File: src/rtl/fifo_rd_pkg.sv
// Shared types and widths for the FIFO read-side unpacker.
// Latency: n/a (types only).
// Backpressure: n/a (types only).
package fifo_rd_pkg;

  localparam int FIFO_W = 128;
  localparam int BEAT_W = 32;

  typedef logic [FIFO_W-1:0] fifo_word_t;
  typedef logic [BEAT_W-1:0] beat_t;

  // Encoding doubles as the buffer occupancy count.
  typedef enum logic [1:0] {
    B0 = 2'd0,
    B1 = 2'd1,
    B2 = 2'd2
  } buf_state_e;

endpackage

File: src/rtl/fifo_rd_unpacker_if.sv
// Bundle of FIFO read-side and beat-stream signals for the unpacker.
// Latency: n/a (wiring only).
// Backpressure: m_ready from the sink; the FIFO side is paced by o_rden.
// master = unpacker side, slave = FIFO + sink side.
interface fifo_rd_unpacker_if #(
  parameter int IN_W  = fifo_rd_pkg::FIFO_W,
  parameter int OUT_W = fifo_rd_pkg::BEAT_W
);
  logic             o_rden;
  logic [IN_W-1:0]  i_rddata;
  logic             i_empty;
  logic             i_alm_empty;
  logic             m_valid;
  logic             m_ready;
  logic [OUT_W-1:0] m_data;
  logic             m_last;
  logic [15:0]      o_words;

  modport master (
    output o_rden,
    input  i_rddata, i_empty, i_alm_empty,
    output m_valid,
    input  m_ready,
    output m_data, m_last, o_words
  );

  modport slave (
    input  o_rden,
    output i_rddata, i_empty, i_alm_empty,
    input  m_valid,
    output m_ready,
    input  m_data, m_last, o_words
  );
endinterface

File: src/rtl/fifo_rd_wordbuf.sv
// Two-entry word buffer: captures FIFO read data, retires the head word on request.
// Latency: captured word becomes head (or next) on the capture edge.
// Backpressure: none internally; the issuer never captures while two words are held.
// Ports: cap_vld/cap_dat capture input, retire_vld head retire, occ occupancy, head_dat head word.
module fifo_rd_wordbuf
  import fifo_rd_pkg::*;
#(
  parameter int W = FIFO_W
) (
  input  logic         clk,
  input  logic         rstn,
  input  logic         cap_vld,
  input  logic [W-1:0] cap_dat,
  input  logic         retire_vld,
  output logic [1:0]   occ,
  output logic [W-1:0] head_dat
);

  buf_state_e   state_q, state_d;
  logic [W-1:0] head_q, head_d;
  logic [W-1:0] next_q, next_d;

  always_comb begin
    state_d = state_q;
    head_d  = head_q;
    next_d  = next_q;
    case (state_q)
      B0: begin
        if (cap_vld) begin
          head_d  = cap_dat;
          state_d = B1;
        end
      end
      B1: begin
        case ({cap_vld, retire_vld})
          2'b10: begin
            next_d  = cap_dat;
            state_d = B2;
          end
          2'b01: state_d = B0;
          // Retiring head while a new word lands: the new word is the head.
          2'b11: head_d = cap_dat;
          default: ;
        endcase
      end
      B2: begin
        if (retire_vld) begin
          head_d  = next_q;
          state_d = B1;
        end
      end
      default: state_d = B0;
    endcase
  end

  always_ff @(posedge clk or negedge rstn) begin
    if (!rstn) begin
      state_q <= B0;
      head_q  <= '0;
      next_q  <= '0;
    end else begin
      state_q <= state_d;
      head_q  <= head_d;
      next_q  <= next_d;
    end
  end

  assign occ      = state_q;
  assign head_dat = head_q;

endmodule

File: src/rtl/fifo_rd_unpacker.sv
// Reads 128-bit words from a sync FIFO and emits them as 32-bit valid/ready beats.
// Latency: o_rden -> pop at edge k, capture at k+1, first beat valid the cycle after; 1 beat/cycle sustained.
// Backpressure: m_ready low holds the beat; FIFO reads stop once two words are held or in flight.
// Ports: clk, rstn, bus (master: o_rden/i_rddata/i_empty/i_alm_empty, m_valid/m_ready/m_data/m_last, o_words).
// Option: define FIFO_RD_UNPK_BE_EN to emit beats from the top of the word down.
module fifo_rd_unpacker
  import fifo_rd_pkg::*;
#(
  parameter int IN_W  = FIFO_W,
  parameter int OUT_W = BEAT_W
) (
  input  logic                clk,
  input  logic                rstn,
  fifo_rd_unpacker_if.master  bus
);

  localparam int BEATS = IN_W / OUT_W;
  localparam int BW    = (BEATS > 1) ? $clog2(BEATS) : 1;
  localparam logic [BW-1:0] LAST_BEAT = BW'(BEATS - 1);

  logic            rden_q, rden_d;
  logic            inflight_q, inflight_d;
  logic [BW-1:0]   beat_q, beat_d;
  logic [15:0]     words_q, words_d;
  logic [1:0]      occ;
  logic [IN_W-1:0] head;
  logic            xfer;
  logic            retire_vld;
  logic [2:0]      reserved;

  assign xfer       = bus.m_valid && bus.m_ready;
  assign retire_vld = xfer && (beat_q == LAST_BEAT);
  // Words held + word in flight + pop happening at this edge; occupancy is
  // taken before any retire so the buffer can never be over-committed.
  assign reserved   = {1'b0, occ} + {2'b0, inflight_q} + {2'b0, rden_q};

  always_comb begin
    rden_d     = 1'b0;
    inflight_d = rden_q;
    beat_d     = beat_q;
    words_d    = words_q;
    if (reserved < 3'd2 && !bus.i_empty) begin
      // Back-to-back reads only when at least two words are known stored,
      // since i_empty does not yet reflect the pop at this edge.
      rden_d = rden_q ? !bus.i_alm_empty : 1'b1;
    end
    if (xfer) begin
      if (beat_q == LAST_BEAT) begin
        beat_d  = '0;
        words_d = words_q + 16'd1;
      end else begin
        beat_d = beat_q + 1'b1;
      end
    end
  end

  always_ff @(posedge clk or negedge rstn) begin
    if (!rstn) begin
      rden_q     <= 1'b0;
      inflight_q <= 1'b0;
      beat_q     <= '0;
      words_q    <= '0;
    end else begin
      rden_q     <= rden_d;
      inflight_q <= inflight_d;
      beat_q     <= beat_d;
      words_q    <= words_d;
    end
  end

  fifo_rd_wordbuf #(.W(IN_W)) u_wordbuf (
    .clk        (clk),
    .rstn       (rstn),
    .cap_vld    (inflight_q),
    .cap_dat    (bus.i_rddata),
    .retire_vld (retire_vld),
    .occ        (occ),
    .head_dat   (head)
  );

  assign bus.o_rden  = rden_q;
  assign bus.m_valid = (occ != 2'd0);
  assign bus.m_last  = (beat_q == LAST_BEAT);
  assign bus.o_words = words_q;
`ifdef FIFO_RD_UNPK_BE_EN
  assign bus.m_data  = head[IN_W - 1 - int'(beat_q) * OUT_W -: OUT_W];
`else
  assign bus.m_data  = head[int'(beat_q) * OUT_W +: OUT_W];
`endif

endmodule

File: src/flat_wrapper.sv
// flat-port wrapper written by rule: the top's interface ports become plain ports
module fifo_rd_unpacker_flat import fifo_rd_pkg::*;
#(
  parameter int IN_W  = FIFO_W,
  parameter int OUT_W = BEAT_W
)
  (clk, rstn, bus_o_rden, bus_i_rddata, bus_i_empty, bus_i_alm_empty, bus_m_valid, bus_m_ready, bus_m_data, bus_m_last, bus_o_words);
  fifo_rd_unpacker_if #(.IN_W(IN_W), .OUT_W(OUT_W)) bus_i ();
  input  logic clk;
  input  logic rstn;
  output wire logic [$bits(bus_i.o_rden)-1:0] bus_o_rden;
  input wire logic [$bits(bus_i.i_rddata)-1:0] bus_i_rddata;
  input wire logic [$bits(bus_i.i_empty)-1:0] bus_i_empty;
  input wire logic [$bits(bus_i.i_alm_empty)-1:0] bus_i_alm_empty;
  output wire logic [$bits(bus_i.m_valid)-1:0] bus_m_valid;
  input wire logic [$bits(bus_i.m_ready)-1:0] bus_m_ready;
  output wire logic [$bits(bus_i.m_data)-1:0] bus_m_data;
  output wire logic [$bits(bus_i.m_last)-1:0] bus_m_last;
  output wire logic [$bits(bus_i.o_words)-1:0] bus_o_words;
  assign bus_o_rden = bus_i.o_rden;
  assign bus_i.i_rddata = bus_i_rddata;
  assign bus_i.i_empty = bus_i_empty;
  assign bus_i.i_alm_empty = bus_i_alm_empty;
  assign bus_m_valid = bus_i.m_valid;
  assign bus_i.m_ready = bus_m_ready;
  assign bus_m_data = bus_i.m_data;
  assign bus_m_last = bus_i.m_last;
  assign bus_o_words = bus_i.o_words;
  fifo_rd_unpacker #(.IN_W(IN_W), .OUT_W(OUT_W)) u_core (.clk(clk), .rstn(rstn), .bus(bus_i));
endmodule
File: config.mk
export PLATFORM = ihp-sg13g2
export DESIGN_NAME = fifo_rd_unpacker_flat
export DESIGN_NICKNAME = d
export VERILOG_FILES = /design/src/rtl/fifo_rd_pkg.sv /design/src/rtl/fifo_rd_unpacker_if.sv /design/src/rtl/fifo_rd_wordbuf.sv /design/src/rtl/fifo_rd_unpacker.sv /design/src/flat_wrapper.sv
export SDC_FILE = /design/constraint.sdc
export NUM_CORES = 1
export LEC_CHECK = 0
export BUFFER_PORTS_ARGS = -buffer_cell sg13g2_buf_1
export CAP_MARGIN = 0
export CORE_ASPECT_RATIO = 0.75
export CORE_MARGIN = 24
export CORE_UTILIZATION = 58
export CTS_BUF_LIST = sg13g2_buf_2
export CTS_CLUSTER_DIAMETER = 50
export CTS_CLUSTER_SIZE = 7
export DETAILED_ROUTE_END_ITERATION = 7
export GPL_TIMING_DRIVEN = 0
export PLACE_DENSITY = 0.88
export SYNTH_ARGS = -nofsm -noshare
export SYNTH_HDL_FRONTEND = slang
export SYNTH_SLANG_ARGS = --single-unit
File: constraint.sdc
create_clock -name clk -period 1.6 [get_ports clk]
set_clock_uncertainty 0.2 [all_clocks]
set_input_delay 0.24 -clock clk [delete_from_list [all_inputs] [get_ports clk]]
set_output_delay 0.24 -clock clk [all_outputs]
set_load 0.01 [all_outputs]
### Yosys cells after proc, flatten, opt, wreduce, memory -nomap -nowiden

Cells that the tools add are included.

* $add $sub $neg: 4
* multiplexer cells: 11
* equality and inequality tests: 10
* shift-type cells: 1
* reduce and logical (&&, ||, !) cells: 12
* order comparisons: 1

Operators with widths (count)
* two-way mux 128 bit: 3
* case mux 128 bit (3 select lines): 1
* indexed part select 128 x 8 -> 32 bit: 1
* adder 16 x 1 -> 16 bit (second input constant): 1
* equality test 2 bit (second input constant): 4
* two-way mux 2 bit: 3
* case mux 2 bit (3 select lines): 1
* equality test 2 x 1 -> 1 bit (second input constant): 2
* inequality test 2 x 1 -> 1 bit (second input constant): 2
* case mux 2 bit (2 select lines): 1
* AND reduction 2 bit: 2
* AND reduction 4 bit: 1
* adder 2 x 1 -> 3 bit: 1
* adder 3 x 1 -> 3 bit: 1
* logical AND 1 bit: 3
* less-than comparator 3 x 2 -> 1 bit (second input constant): 1
* inequality test 3 x 2 -> 1 bit (second input constant): 1
* AND reduction 3 bit: 1
* nonzero test 3 bit: 1
* adder 2 x 1 -> 2 bit (second input constant): 1
* logical NOT 1 bit: 2
* logical NOT 2 bit: 1
* two-way mux 1 bit: 2
* inequality test 2 bit (second input constant): 1
* nonzero test 2 bit: 1

* input port bits: 133
* output and inout port bits: 51
* logic and storage cells: 46
* bits in registers: 278

### Longest topological paths before layout

Gate-level depths: netlist of run 1.

* word-level depth: 6
* gate-level depth with buffers: 8
* gate-level depth less buffers: 4

### Cells and area by module

A second synthesis of run 1 with hierarchy kept.

* cell total of the unflattened synthesis: 1256
* area total of the unflattened synthesis: 25599.3 um^2

Modules (own cells, without submodules)
* fifo_rd_wordbuf: cells an instance 1147, area an instance 22779.8 um^2, sequential area each 12639.1 um^2, instances 1
* fifo_rd_unpacker: cells an instance 109, area an instance 2819.6 um^2, sequential area each 979.8 um^2, instances 1

### Worst setup path after synthesis of run 1

OpenSTA, ideal clock, no wires.

* path kind: reg-to-reg
* start point: reg u_core.beat_q[0]
* end point: reg u_core.u_wordbuf.head_q[100], in the netlist u_core.u_wordbuf.head_dat[100]
* setup slack: 317 ps
* arrival: 946 ps
* period minus slack after synthesis: 1283 ps
* buffers on the path: 4
* required time: 1262 ps
* cell stages (with the launch flop): 9
* setup time: 138 ps
* cells stage by stage: dfrbpq_1 -> buf_16 -> and3_2 -> o21ai_1 -> buf_1 -> nor2b_2 -> buf_8 -> buf_8 -> a221oi_1

* word-level cells in the longest chain between the ends: 5
* elaborated cells on any way between the ends: 6
* those cells by class: eq/ne (4); reduce/logical (2)

RTL lines
* start, declared: line fifo_rd_unpacker.sv:23 `logic [BW-1:0] beat_q, beat_d;`
* start signal, assigned: line fifo_rd_unpacker.sv:66 `beat_q <= beat_d;`
* equality test 2 bit (*): line fifo_rd_unpacker.sv:32 `assign retire_vld = xfer && (beat_q == LAST_BEAT);`
* logical AND 1 bit (*): line fifo_rd_unpacker.sv:32
* equality test 2 bit: line fifo_rd_wordbuf.sv:35 `case ({cap_vld, retire_vld})`
* inequality test 2 x 1 -> 1 bit (no line)
* AND reduction 4 bit (no line) (*)
* end signal, assigned: line fifo_rd_wordbuf.sv:59 `head_q <= '0;`
* end signal, assigned: line fifo_rd_wordbuf.sv:63 `head_q <= head_d;`
* end, declared: line fifo_rd_wordbuf.sv:20 `logic [W-1:0] head_q, head_d;`

Every way passes the cells marked *; elsewhere a longest branch is shown, timed or not.
A chain may end at the register's enable or synchronous reset.

### Final worst setup path of run 1

* start point: reg u_core.inflight_q
* end point: reg u_core.u_wordbuf.head_q[111], in the netlist u_core.u_wordbuf.head_dat[111]

* word-level cells in the longest chain between the ends: 3
* elaborated cells on any way between the ends: 4
* those cells by class: eq/ne (3); reduce/logical (1)

RTL lines
* start, declared: line fifo_rd_unpacker.sv:22 `logic inflight_q, inflight_d;`
* start signal, assigned: line fifo_rd_unpacker.sv:65 `inflight_q <= inflight_d;`
* equality test 2 bit: line fifo_rd_wordbuf.sv:35
* inequality test 2 x 1 -> 1 bit (no line)
* AND reduction 4 bit (no line) (*)

Marks and branches as above.

==> key figures, run 1 <==
Run status
  • Status: finished with violations
  • Failing checks: negative setup slack

Drt
  • Drt first pass iters: 5
  • WL/cell: 36.42 um
  • DR vias/cell: 6.502
  • DRT iter0 DRCs: 844
  • Wire length on Metal4: 3730 um
  • Detail Route Metal3 WL: 25000 um
  • Wl on Metal2: 31160 um
  • Routed WL: 59940 um
  • Final routed DRC violation total: 0
  • DR vias: 10702
  • Post-route ant nets: 0

Finish
  • Share of layout cells above drive strength 1: approximately 16%
  • Sequential cell area: roughly 0.014 mm2
  • # fillers: 1307
  • Final #Nets: 1769
  • Area of the multi-input gates: 0.007029 mm2
  • Commonest non-fill, non-tap cell in the layout: dfrbpq_1
  • Commonest cells after routing, fill and taps aside: 276 x dfrbpq_1, 263 x inv_1, 237 x buf_1
  • Area growth syn-to-layout: 33.54%
  • Post-layout util: 78.88%
  • # diodes: 0

Floorplan
  • Floorplan row count: 45
  • Initial Utilization: about three fifths
  • IO Pins: 184
  • Die Span Y: 221.2 um
  • Tap cell count: 0
  • Full die area: slightly above 0.06 mm2
  • Core ar.: 0.03927 mm2
  • Die Wd: 278.9 um

Synthesis
  • Synth Instances: 1089
  • FF+latch count, synth: between 200 and 300
  • Count of distinct cell types in the synthesized netlist: 28
  • Synthesized area: 0.02320 mm2
  • Dominant synthesized flop cell: dfrbpq_1
  • Synth Warn #: 1
  • Sequential share of the synthesized area: 58.71%
  • Synth Area per Inst: 21.30 um2
  • Synthesized Nets: around 1200

Clock network
  • CTS Root Cell: buf_2
  • Worst-skew pair later-pin latency: 0.47 ns
  • CTS tree: built
  • Bufs on Longest Clock Path: 3
  • Total CTS buffers: 50
  • H-tree levels: 3
  • Clk pin slew, worst setup/hold paths: 0.08 ns
  • Clock Sinks: 278

Timing
  • Unrepaired setup endpoints after global routing: true
  • Fmax: between 500 and 600 MHz
  • Final setup TNS: -22.82 ns
  • Setup-failing EPs final: 160
  • Fin crit share: 113.7%
  • Final Hold Fails: 0
  • Worst hold margin: approximately 0.050 ns
  • PnR worst setup slack: -0.2194 ns
  • Final Max Tran Viols: 0
  • Final min period: 1.819 ns
  • Max-fanout violation count: 0
  • Worst Max-Slew Pin Slew: 0.2666 ns
  • Worst slew margin: 89.37%

Worst hold path
  • Hold Crit Class: reg -> reg

Global routing
  • Initial antenna violation count: 0
  • First-pass GRT wire length: approximately 88000 um
  • Vias in the first global route: 11024
  • Largest net degree at the start of global routing: 11
  • Tot GR Track Use: 12.44%
  • GRT overflow: 0

Pwr
  • Reg power frac: between 50 and 60%
  • Sw frac: between 20% and 30%
  • VDD IR-drop max: 14600 uV
  • Net Sw Power: 7.276 mW
  • Internal power: 20.86 mW
  • Pwr Density: ~900 mW/mm2
  • Leak Pwr: 839.8 nW
  • Clk pwr share: 8.3%
  • Gate power share: a little under two fifths

Critical path
  • R2r setup slk: -0.22 ns
  • Worst Setup SP: u_core.inflight_q
  • FF-to-FF Start: u_core.inflight_q
  • Data required, critical path: 1.70 ns
  • Crit path DAT: 1.92 ns
  • Worst path depth: 10
  • Worst r2r dst: u_core.u_wordbuf.head_dat[111]
  • Cell mode on critical path: buf_16
  • Slowest cell delay on critical path: about 0.26 ns
  • Crit path capture: u_core.u_wordbuf.head_dat[111]
  • Delay-heaviest family, CP: buffers and inverters
  • Worst Path Buf+Inv: 6
  • Crit path max fanout: 8
  • Worst Setup Start Kind: register
  • Worst reg2reg path depth: 10
  • WS Path Type: reg -> reg
  • Crit end category: register
  • Worst path slowest cell: dfrbpq_1
  • Crit-path cells: nor2b_1 > o21ai_1 > nor2b_2 > buf_1 > buf_2 > buf_8 > buf_16 > buf_16 > buf_16 > a221oi_1

Place
  • Post-DP HPWL: between 30000 and 40000 um
  • Worst slack, placed: -1.063 ns
  • RD Place Congestion: between 0.5 and 0.6
  • Input/output buffers: 183

Run
  • Max-cap violations: 0
==> cell type report <==
type	instances	area share, %
sequential	278	43.98
multi-input combinational	480	22.69
timing repair buffer	501	22.17
buffer	63	4.779
inverter	262	4.604
clock buffer	57	1.669
clock inverter	5	0.1113
==> how the worst min path moves through the flow <==
stage | slack [ns] | cells past startpoint | endpoint | start
2_1_floorplan | 0.03 | 0 | u_core.inflight_q | u_core.bus.o_rden
3_3_place_gp | 0.008 | 0 | u_core.inflight_q | u_core.bus.o_rden
3_5_place_dp | 0.01 | 0 | u_core.inflight_q | u_core.bus.o_rden
4_1_cts | 0.03 | 0 | u_core.inflight_q | u_core.bus.o_rden
5_1_grt | 0.06 | 0 | u_core.inflight_q | u_core.bus.o_rden
6_report | 0.05 | 0 | u_core.inflight_q | u_core.bus.o_rden
==> per-stage QoR <==
step	std cells	power, mW	instance area, um2
floorplan	1089	19.81	23200
global placement	1272	22.01	24530
detailed placement	1389	22.53	25370
CTS	1631	27.45	30760
global route	1646	29.16	30980
finish	1646	28.14	30980
==> repair_timing <==
item                       4_1_cts  5_1_grt
setup endpoints to repair      302      269
setup buffers                   52       17
resized for setup              285       23
pin swaps                       23       27
hold endpoints to repair       261        0
hold buffers                   132        0
==> worst register-to-register path, stage by stage, from the launching register on <==
cell      delay [ns]
dfrbpq_1        0.26
nor2b_1         0.21
o21ai_1         0.18
nor2b_2         0.15
buf_1           0.09
buf_2           0.09
buf_8           0.08
buf_16          0.08
buf_16          0.07
buf_16          0.07
a221oi_1        0.18
==> Yosys cell counts (2+ instances only) <==
cell,count,area share (%)
xnor2_1,16,1.0
mux2_1,128,10
nor2_1,132,4.1
nor3_1,3,0.12
nand2_1,8,0.25
nand3_1,11,0.43
xor2_1,2,0.13
buf_2,29,1.1
dfrbpq_1,278,59
nand4_1,3,0.14
a221oi_1,129,8.1
buf_8,31,3.2
inv_1,262,6.1
buf_4,4,0.25
and2_1,4,0.16
mux4_1,32,5.3
buf_1,4,0.13
o21ai_1,3,0.12
==> layer usage <==
layer	up-vias	GRT usage [%]	part of all wire [%]
Metal1	5036	-	-
Metal2	5153	32.19	52
Metal3	507	18.63	42
Metal5	-	0	0.092
Metal4	6	0.4853	6.2
==> logic make-up after synthesis <==
kind of cell | Yosys count | synth area share, %
xor+xnor | 18 | 1.126
simple gates | 169 | 5.663
compound gates | 133 | 8.228
flops | 278 | 58.71
mux | 160 | 15.27
buf+inv | 331 | 11.01
==> sequential cells by signal (all words and copies together), names as in the netlist <==
register / count
u_core.bus.o_rden: 1
u_core.bus.o_words: 16
u_core.u_wordbuf.head_dat: 128
u_core.u_wordbuf.occ: 2
u_core.inflight_q: 1
u_core.u_wordbuf.next_q: 128
u_core.beat_q: 2
==> power by group through the flow <==
stage               clock network [mW]  registers (mW)  logic [mW]
CTS                               2.23            14.9        10.3
global route                      2.55            15.2        11.4
detailed placement                   0            15.1        7.46
global placement                     0            15.2        6.80
floorplan                            0            14.5        5.26
finish                            2.33            15.0        10.8
Note: power is estimated with default switching activity, not from simulation.
==> run 2, diff against run 1 <==
Settings changed: CORE_UTILIZATION 58 to 59, HOLD_SLACK_MARGIN from default to 0.06, SYNTH_HIERARCHICAL from default to 1.
==> run 2 against run 1 <==
Compared with the run above: largest cell class unchanged; final area up 9.6%; first-iteration DRC count up 61%; area after synthesis grew 10%; critical endpoint is now u_core/u_wordbuf/head_dat[60]; global-route usage grew 1.6 points; highest routed layer unchanged; the run still ends with negative setup slack unresolved.
==> key figures, run 2 <==
Run status
  • Status: finished with violations
  • Failing checks: negative setup slack

Critical path
  • Crit path max fanout: 8
  • Cell mode on critical path: buf_16
  • Worst Setup Start Kind: register
  • WS Path Type: reg -> reg
  • Worst Path Buf+Inv: 8
  • Delay-heaviest family, CP: buffers and inverters
  • Worst path slowest cell: dfrbpq_2
  • Crit-path cells: buf_16 > nand2_2 > nor2_2 > buf_8 > and2_2 > a22oi_1 > buf_4 > buf_16 > buf_16 > buf_8 > buf_16 > buf_16 > a221oi_1
  • Data required, critical path: 1.72 ns
  • Crit path DAT: 1.93 ns
  • Crit end category: register
  • Slowest cell delay on critical path: 0.23 ns

Synthesis
  • Commonest cells post-synth: 278 x dfrbpq_1, 133 x inv_1, 132 x nor2_1, 130 x a21oi_1, 130 x nand2b_1
  • Top cells by area, synth: dfrbpq_1 53%, mux2_1 9.1%, a221oi_1 7.3%, mux4_1 4.8%, a21oi_1 4.6%
  • Most numerous cell in the Yosys netlist: dfrbpq_1
  • Synthesized area: 0.02560 mm2
  • Synthesized Nets: 1389
  • Synth Area per Inst: 20.38 um2
  • Synth Warn #: 5
  • Sequential share of the synthesized area: 53.20%
  • Synth Instances: 1256
  • Yosys top cell by area: dfrbpq_1
  • FF+latch count, synth: 278
  • Count of distinct cell types in the synthesized netlist: 31
  • Area share of the largest cell type after synthesis: 53.20%
  • Dominant synthesized flop cell: dfrbpq_1

Finish
  • # diodes: 0
  • Commonest cells after routing, fill and taps aside: 299 x buf_1, 275 x dfrbpq_1, 140 x buf_2
  • Design area: 0.03396 mm2
  • Commonest non-fill, non-tap cell in the layout: buf_1
  • Share of layout cells above drive strength 1: 16.00%
  • Final #Nets: 1982
  • Final non-filler cell total: approximately 1900
  • Area growth syn-to-layout: 32.66%

Place
  • Post-DP HPWL: 50010 um
  • Post-DP Area: 0.02806 mm2
  • Placed cell count: 1594
  • Worst slack, placed: -1.251 ns
  • Input/output buffers: 183
  • RD Place Congestion: 0.5597

Clock network
  • Worst-skew pair later-pin latency: approximately 0.5 ns
  • CTS tree: built
  • Total CTS buffers: 50
  • Bufs on Longest Clock Path: 3
  • CTS Root Cell: buf_2
  • Clock Sinks: 278
  • Clk pin slew, worst setup/hold paths: 0.10 ns
  • H-tree levels: 3

Drt
  • DRT iter0 DRCs: 1362
  • Routed WL: 74340 um
  • DR vias/cell: between 7 and 8
  • Final routed DRC violation total: 0
  • Drt first pass iters: 7
  • DR vias: 13281
  • Post-route ant nets: 0
  • WL/cell: between 30 and 40 um

Timing
  • Worst slew margin: 88.87%
  • Worst Max-Slew Pin Slew: 0.2792 ns
  • Final min period: 1.807 ns
  • Fmax: 553.3 MHz
  • Final Max Tran Viols: 0
  • Setup-failing EPs final: 287
  • Max-fanout violation count: 0
  • Final Hold Fails: 0
  • PnR worst setup slack: -0.2073 ns
  • Fin crit share: 113.0%
  • Unrepaired setup endpoints after global routing: true

Floorplan
  • Die Wd: 288.5 um
  • Floorplan row count: 47
  • Die Span Y: 228.4 um
  • Full die area: roughly 0.066 mm2
  • Initial Utilization: 59.92%
  • Core ar.: 0.04272 mm2
  • Tap cell count: 0
  • IO Pins: 184

Global routing
  • First-pass GRT wire length: 105300 um
  • Initial antenna violation count: 0
  • Tot GR Track Use: around 14%
  • Largest net degree at the start of global routing: 9
  • Vias in the first global route: 13151
  • GRT overflow: 0

Pwr
  • Gate power share: 41.3%
  • Clk pwr share: 8.2%
  • Pwr Density: 871.9 mW/mm2
  • Net Sw Power: between 8 and 9 mW
  • Reg power frac: 50.5%
  • Sw frac: 28.09%
  • VDD IR-drop max: 18510 uV
  • Internal power: approximately 21 mW
  • Leak Pwr: 916.6 nW

Worst hold path
  • Hold Crit Class: reg -> reg

Run
  • Max-cap violations: 0
[run 2: cell types whose count changed after synthesis, sizes merged, moves of 6 or more]
| cell | delta |
|---|---|
| a21oi | +129 |
| nand2b | +129 |
| inv | -128 |
| buf | +43 |
| nand3 | -6 |
[run 2: power groups by stage]
| stage | clock, mW | combinational [mW] | sequential, mW |
|---|---|---|---|
| 2_1_floorplan | 0 | 6.13 | 14.5 |
| 3_3_place_gp | 0 | 8.08 | 15.1 |
| 3_5_place_dp | 0 | 8.91 | 15.0 |
| 4_1_cts | 2.29 | 11.2 | 14.8 |
| 5_1_grt | 2.60 | 12.8 | 15.1 |
| 6_report | 2.43 | 12.2 | 14.9 |
[run 2: layout make-up]
type                    instances  area (um2)
multi-input cells             732        9364
inverters                     134       731.2
flip-flops and latches        278       13620
clock inverters                 5       34.47
fillers                      1413        8764
plain buffers                 106        2059
repair buffers                547        7602
clock buffers                  60       544.3
[run 2: per-stage QoR]
stage | util [%] | power, mW | hold WS (ns) | setup TNS, ns
6_report | 79.49 | 29.61 | 0.09480 | -32.89
5_1_grt | 79.49 | 30.50 | 0.06142 | -50.51
4_1_cts | 77.90 | 28.31 | 0.08245 | -11.12
3_5_place_dp | 65.69 | 23.90 | 0.03076 | -235.38
3_3_place_gp | 63.05 | 23.22 | 0.02610 | -1559.77
2_1_floorplan | - | 20.62 | 0.03711 | 0
[run 2: cells by family (layout without fill, tap and decap cells)]
kind of cell	after synthesis	after routing	synth area share (%)
muxes	162	162	13.98
buffers and inverters	246	852	10.34
xor gates and xnor gates	18	18	1.021
DFF	278	278	53.20
and+or+nand+nor	290	290	9.441
AOI/OAI and AO/OA	262	262	12.01
[run 2: worst register-to-register path, stage delays in order (launching register included)]
cell and delay, ns:
dfrbpq_2 0.23, buf_16 0.09, nand2_2 0.06, nor2_2 0.08, buf_8 0.10, and2_2 0.12
a22oi_1 0.11, buf_4 0.12, buf_16 0.08, buf_16 0.08, buf_8 0.07, buf_16 0.07
buf_16 0.08, a221oi_1 0.18
[run 2: per-layer routing]
metal   wire length, um  global-route usage (%)
Metal5              346                 0.08765
Metal4             7537                   1.398
Metal3            31570                   21.52
Metal2            34890                   34.66
[run 2: what timing repair did]
action / 4_1_cts / 5_1_grt
setup buffers: 71 / 29
pin swaps: 105 / 47
endpoints found under the setup margin: 291 / 289
gates resized for setup: 278 / 65
hold buffers: 133 / 0
hold endpoints to repair: 259 / 0
[run 2: final timing paths]
path                       depth (start not counted)                             to                    from  slack, ns
setup / recovery                                  13  u_core/u_wordbuf/head_dat[60]        u_core/beat_q[0]      -0.21
hold / removal                                     1         u_core/bus.o_words[15]  u_core/bus.o_words[15]       0.09
setup reg to reg                                  13  u_core/u_wordbuf/head_dat[60]        u_core/beat_q[0]      -0.21
hold reg to reg                                    1         u_core/bus.o_words[15]  u_core/bus.o_words[15]       0.09
max in group asynchronous                          6    u_core/u_wordbuf/next_q[37]                    rstn       0.30
min in group asynchronous                          3    u_core/u_wordbuf/next_q[50]                    rstn       0.17
==> run 3, diff against run 2 <==
Settings changed: TNS_END_PERCENT from default to 50.
==> run 3 against run 2 <==
Compared with the run above: power is 0.16% lower; sequential cell count did not move; critical path type unchanged; die area stayed put; critical path depth grew 1; the run still ends with negative setup slack unresolved; highest routed layer unchanged; combinational power about the same; setup slack got worse by 0.096 ns; clock power about the same; global-route usage is 0.22 points lower; cell count is 0.11% lower; sequential share of layout area increased by 0.25 points; final area is 0.63% lower; critical endpoint is now u_core/u_wordbuf/head_dat[8].
==> key figures, run 3 (synthesis results as in run 2) <==
Clock network
  • Worst-skew pair later-pin latency: 0.48 ns
  • CTS tree: built
  • Clock Sinks: 278
  • Clk pin slew, worst setup/hold paths: 0.09 ns
  • Total CTS buffers: 50
  • Bufs on Longest Clock Path: 3
  • CTS Root Cell: buf_2
  • H-tree levels: 3

Global routing
  • Vias in the first global route: 13080
  • Tot GR Track Use: approximately 14%
  • Largest net degree at the start of global routing: 9
  • GRT overflow: 0
  • Initial antenna violation count: 1
  • First-pass GRT wire length: 103900 um

Drt
  • DR vias: 13205
  • Wl on Metal2: between 30000 and 40000 um
  • DRT iter0 DRCs: 1158
  • WL/cell: 39.75 um
  • DR vias/cell: 7.099
  • Routed WL: approximately 74000 um
  • Wire length on Metal4: 6761 um
  • Drt first pass iters: 5
  • Detail Route Metal3 WL: 31570 um
  • Post-route ant nets: 0
  • Final routed DRC violation total: 0

Timing
  • Final Max Tran Viols: 0
  • Worst hold margin: 0.08633 ns
  • Fmax: 525.5 MHz
  • Final min period: 1.903 ns
  • Max-fanout violation count: 0
  • Worst slew margin: 89.36%
  • Fin crit share: 118.9%
  • Worst Max-Slew Pin Slew: 0.2667 ns
  • Final Hold Fails: 0
  • Setup-failing EPs final: 243
  • Unrepaired setup endpoints after global routing: true
  • PnR worst setup slack: -0.3030 ns

Place
  • Worst slack, placed: -1.251 ns
  • Input/output buffers: 183
  • Post-DP HPWL: 50010 um
  • RD Place Congestion: between 0.5 and 0.6
  • Placed cell count: approximately 1600

Critical path
  • Worst Setup Start Kind: register
  • R2r setup slk: -0.30 ns
  • Crit path max fanout: 8
  • Crit end category: register
  • Data required, critical path: 1.72 ns
  • WS Path Type: reg -> reg
  • Crit path DAT: roughly 2 ns

Floorplan
  • Full die area: 0.06590 mm2
  • Initial Utilization: between 50% and 60%
  • IO Pins: 184
  • Die Span Y: roughly 230 um
  • Floorplan row count: 47
  • Core ar.: 0.04272 mm2
  • Tap cell count: 0
  • Die Wd: 288.5 um

Pwr
  • Leak Pwr: 919.9 nW
  • Pwr Density: 876.0 mW/mm2
  • VDD IR-drop max: 12960 uV

Finish
  • Share of layout cells above drive strength 1: 16.45%
  • Commonest non-fill, non-tap cell in the layout: buf_1
  • Final non-filler cell total: 1860
  • Post-layout util: around four fifths
  • Area growth syn-to-layout: 31.82%
  • # diodes: 0
  • Commonest cells after routing, fill and taps aside: 292 x buf_1, 275 x dfrbpq_1, 153 x buf_2
  • Final #Nets: 1980

Worst hold path
  • Hold Crit Class: in -> reg

Run status
  • Failing checks: negative setup slack
  • Status: finished with violations

Run
  • Max-cap violations: 0
run 3: changes by cell type in the layout (fill, tap and decap cells not counted):
cell | previous run | this run
a21oi_1 | 128 | 126
a21oi_2 | 2 | 4
buf_1 | 299 | 292
buf_16 | 67 | 63
buf_2 | 140 | 153
buf_4 | 21 | 23
buf_8 | 53 | 47
inv_1 | 136 | 135
inv_2 | 2 | 3
run 3: final cells by class:
cell class,instances,area (um2)
flip-flops and latches,278,13620
multi-input cells,732,9375
fillers,1442,8978
repair buffers,546,7432
plain buffers,105,2003
inverters,134,733.0
clock buffers,60,544.3
clock inverters,5,34.47
run 3: power by group:
part,internal [mW],switching (mW)
combinational,6.95,5.26
clock,0.755,1.66
sequential,13.6,1.36
run 3: what timing repair did:
item                                   CTS  global route
endpoints found under the hold margin  259             0
pin swaps                               95            57
gates resized for setup                249            93
setup buffers                           66            26
setup endpoints to repair              291           281
hold buffers                           133             0
run 3: worst paths after layout:
check                                               endpoint  cells after the start                    from
worst max-delay path            u_core/u_wordbuf/head_dat[8]                     14        u_core/beat_q[0]
worst min-delay path                        u_core/beat_q[0]                      7             bus_m_ready
worst max register to register  u_core/u_wordbuf/head_dat[8]                     14        u_core/beat_q[0]
worst min register to register        u_core/bus.o_words[15]                      1  u_core/bus.o_words[15]
max in group asynchronous        u_core/u_wordbuf/next_q[37]                      6                    rstn
min in group asynchronous        u_core/u_wordbuf/next_q[50]                      3                    rstn
run 3: layer usage:
| metal | share of wire [%] | GRT usage, % |
|---|---|---|
| Metal5 | 0.45 | 0.07734 |
| Metal4 | 9.1 | 1.451 |
| Metal3 | 43 | 21.36 |
| Metal2 | 48 | 33.82 |
run 3: per-stage QoR:
step	power, mW	TNS [ns]	area, um2
floorplan	20.62	0	25610
global placement	23.22	-1559.77	26940
detailed placement	23.90	-235.38	28060
CTS	28.21	-11.78	33080
global route	30.47	-43.36	33750
finish	29.56	-34.34	33750
run 3: worst max-delay path, stage by stage (launching register included):
cell	delay, ns
dfrbpq_2	0.23
buf_16	0.09
nand2_2	0.06
nor2_2	0.09
buf_8	0.10
buf_8	0.07
mux2_2	0.11
a22oi_1	0.11
buf_4	0.13
buf_16	0.08
buf_16	0.09
buf_8	0.08
buf_16	0.07
buf_16	0.07
a221oi_1	0.18
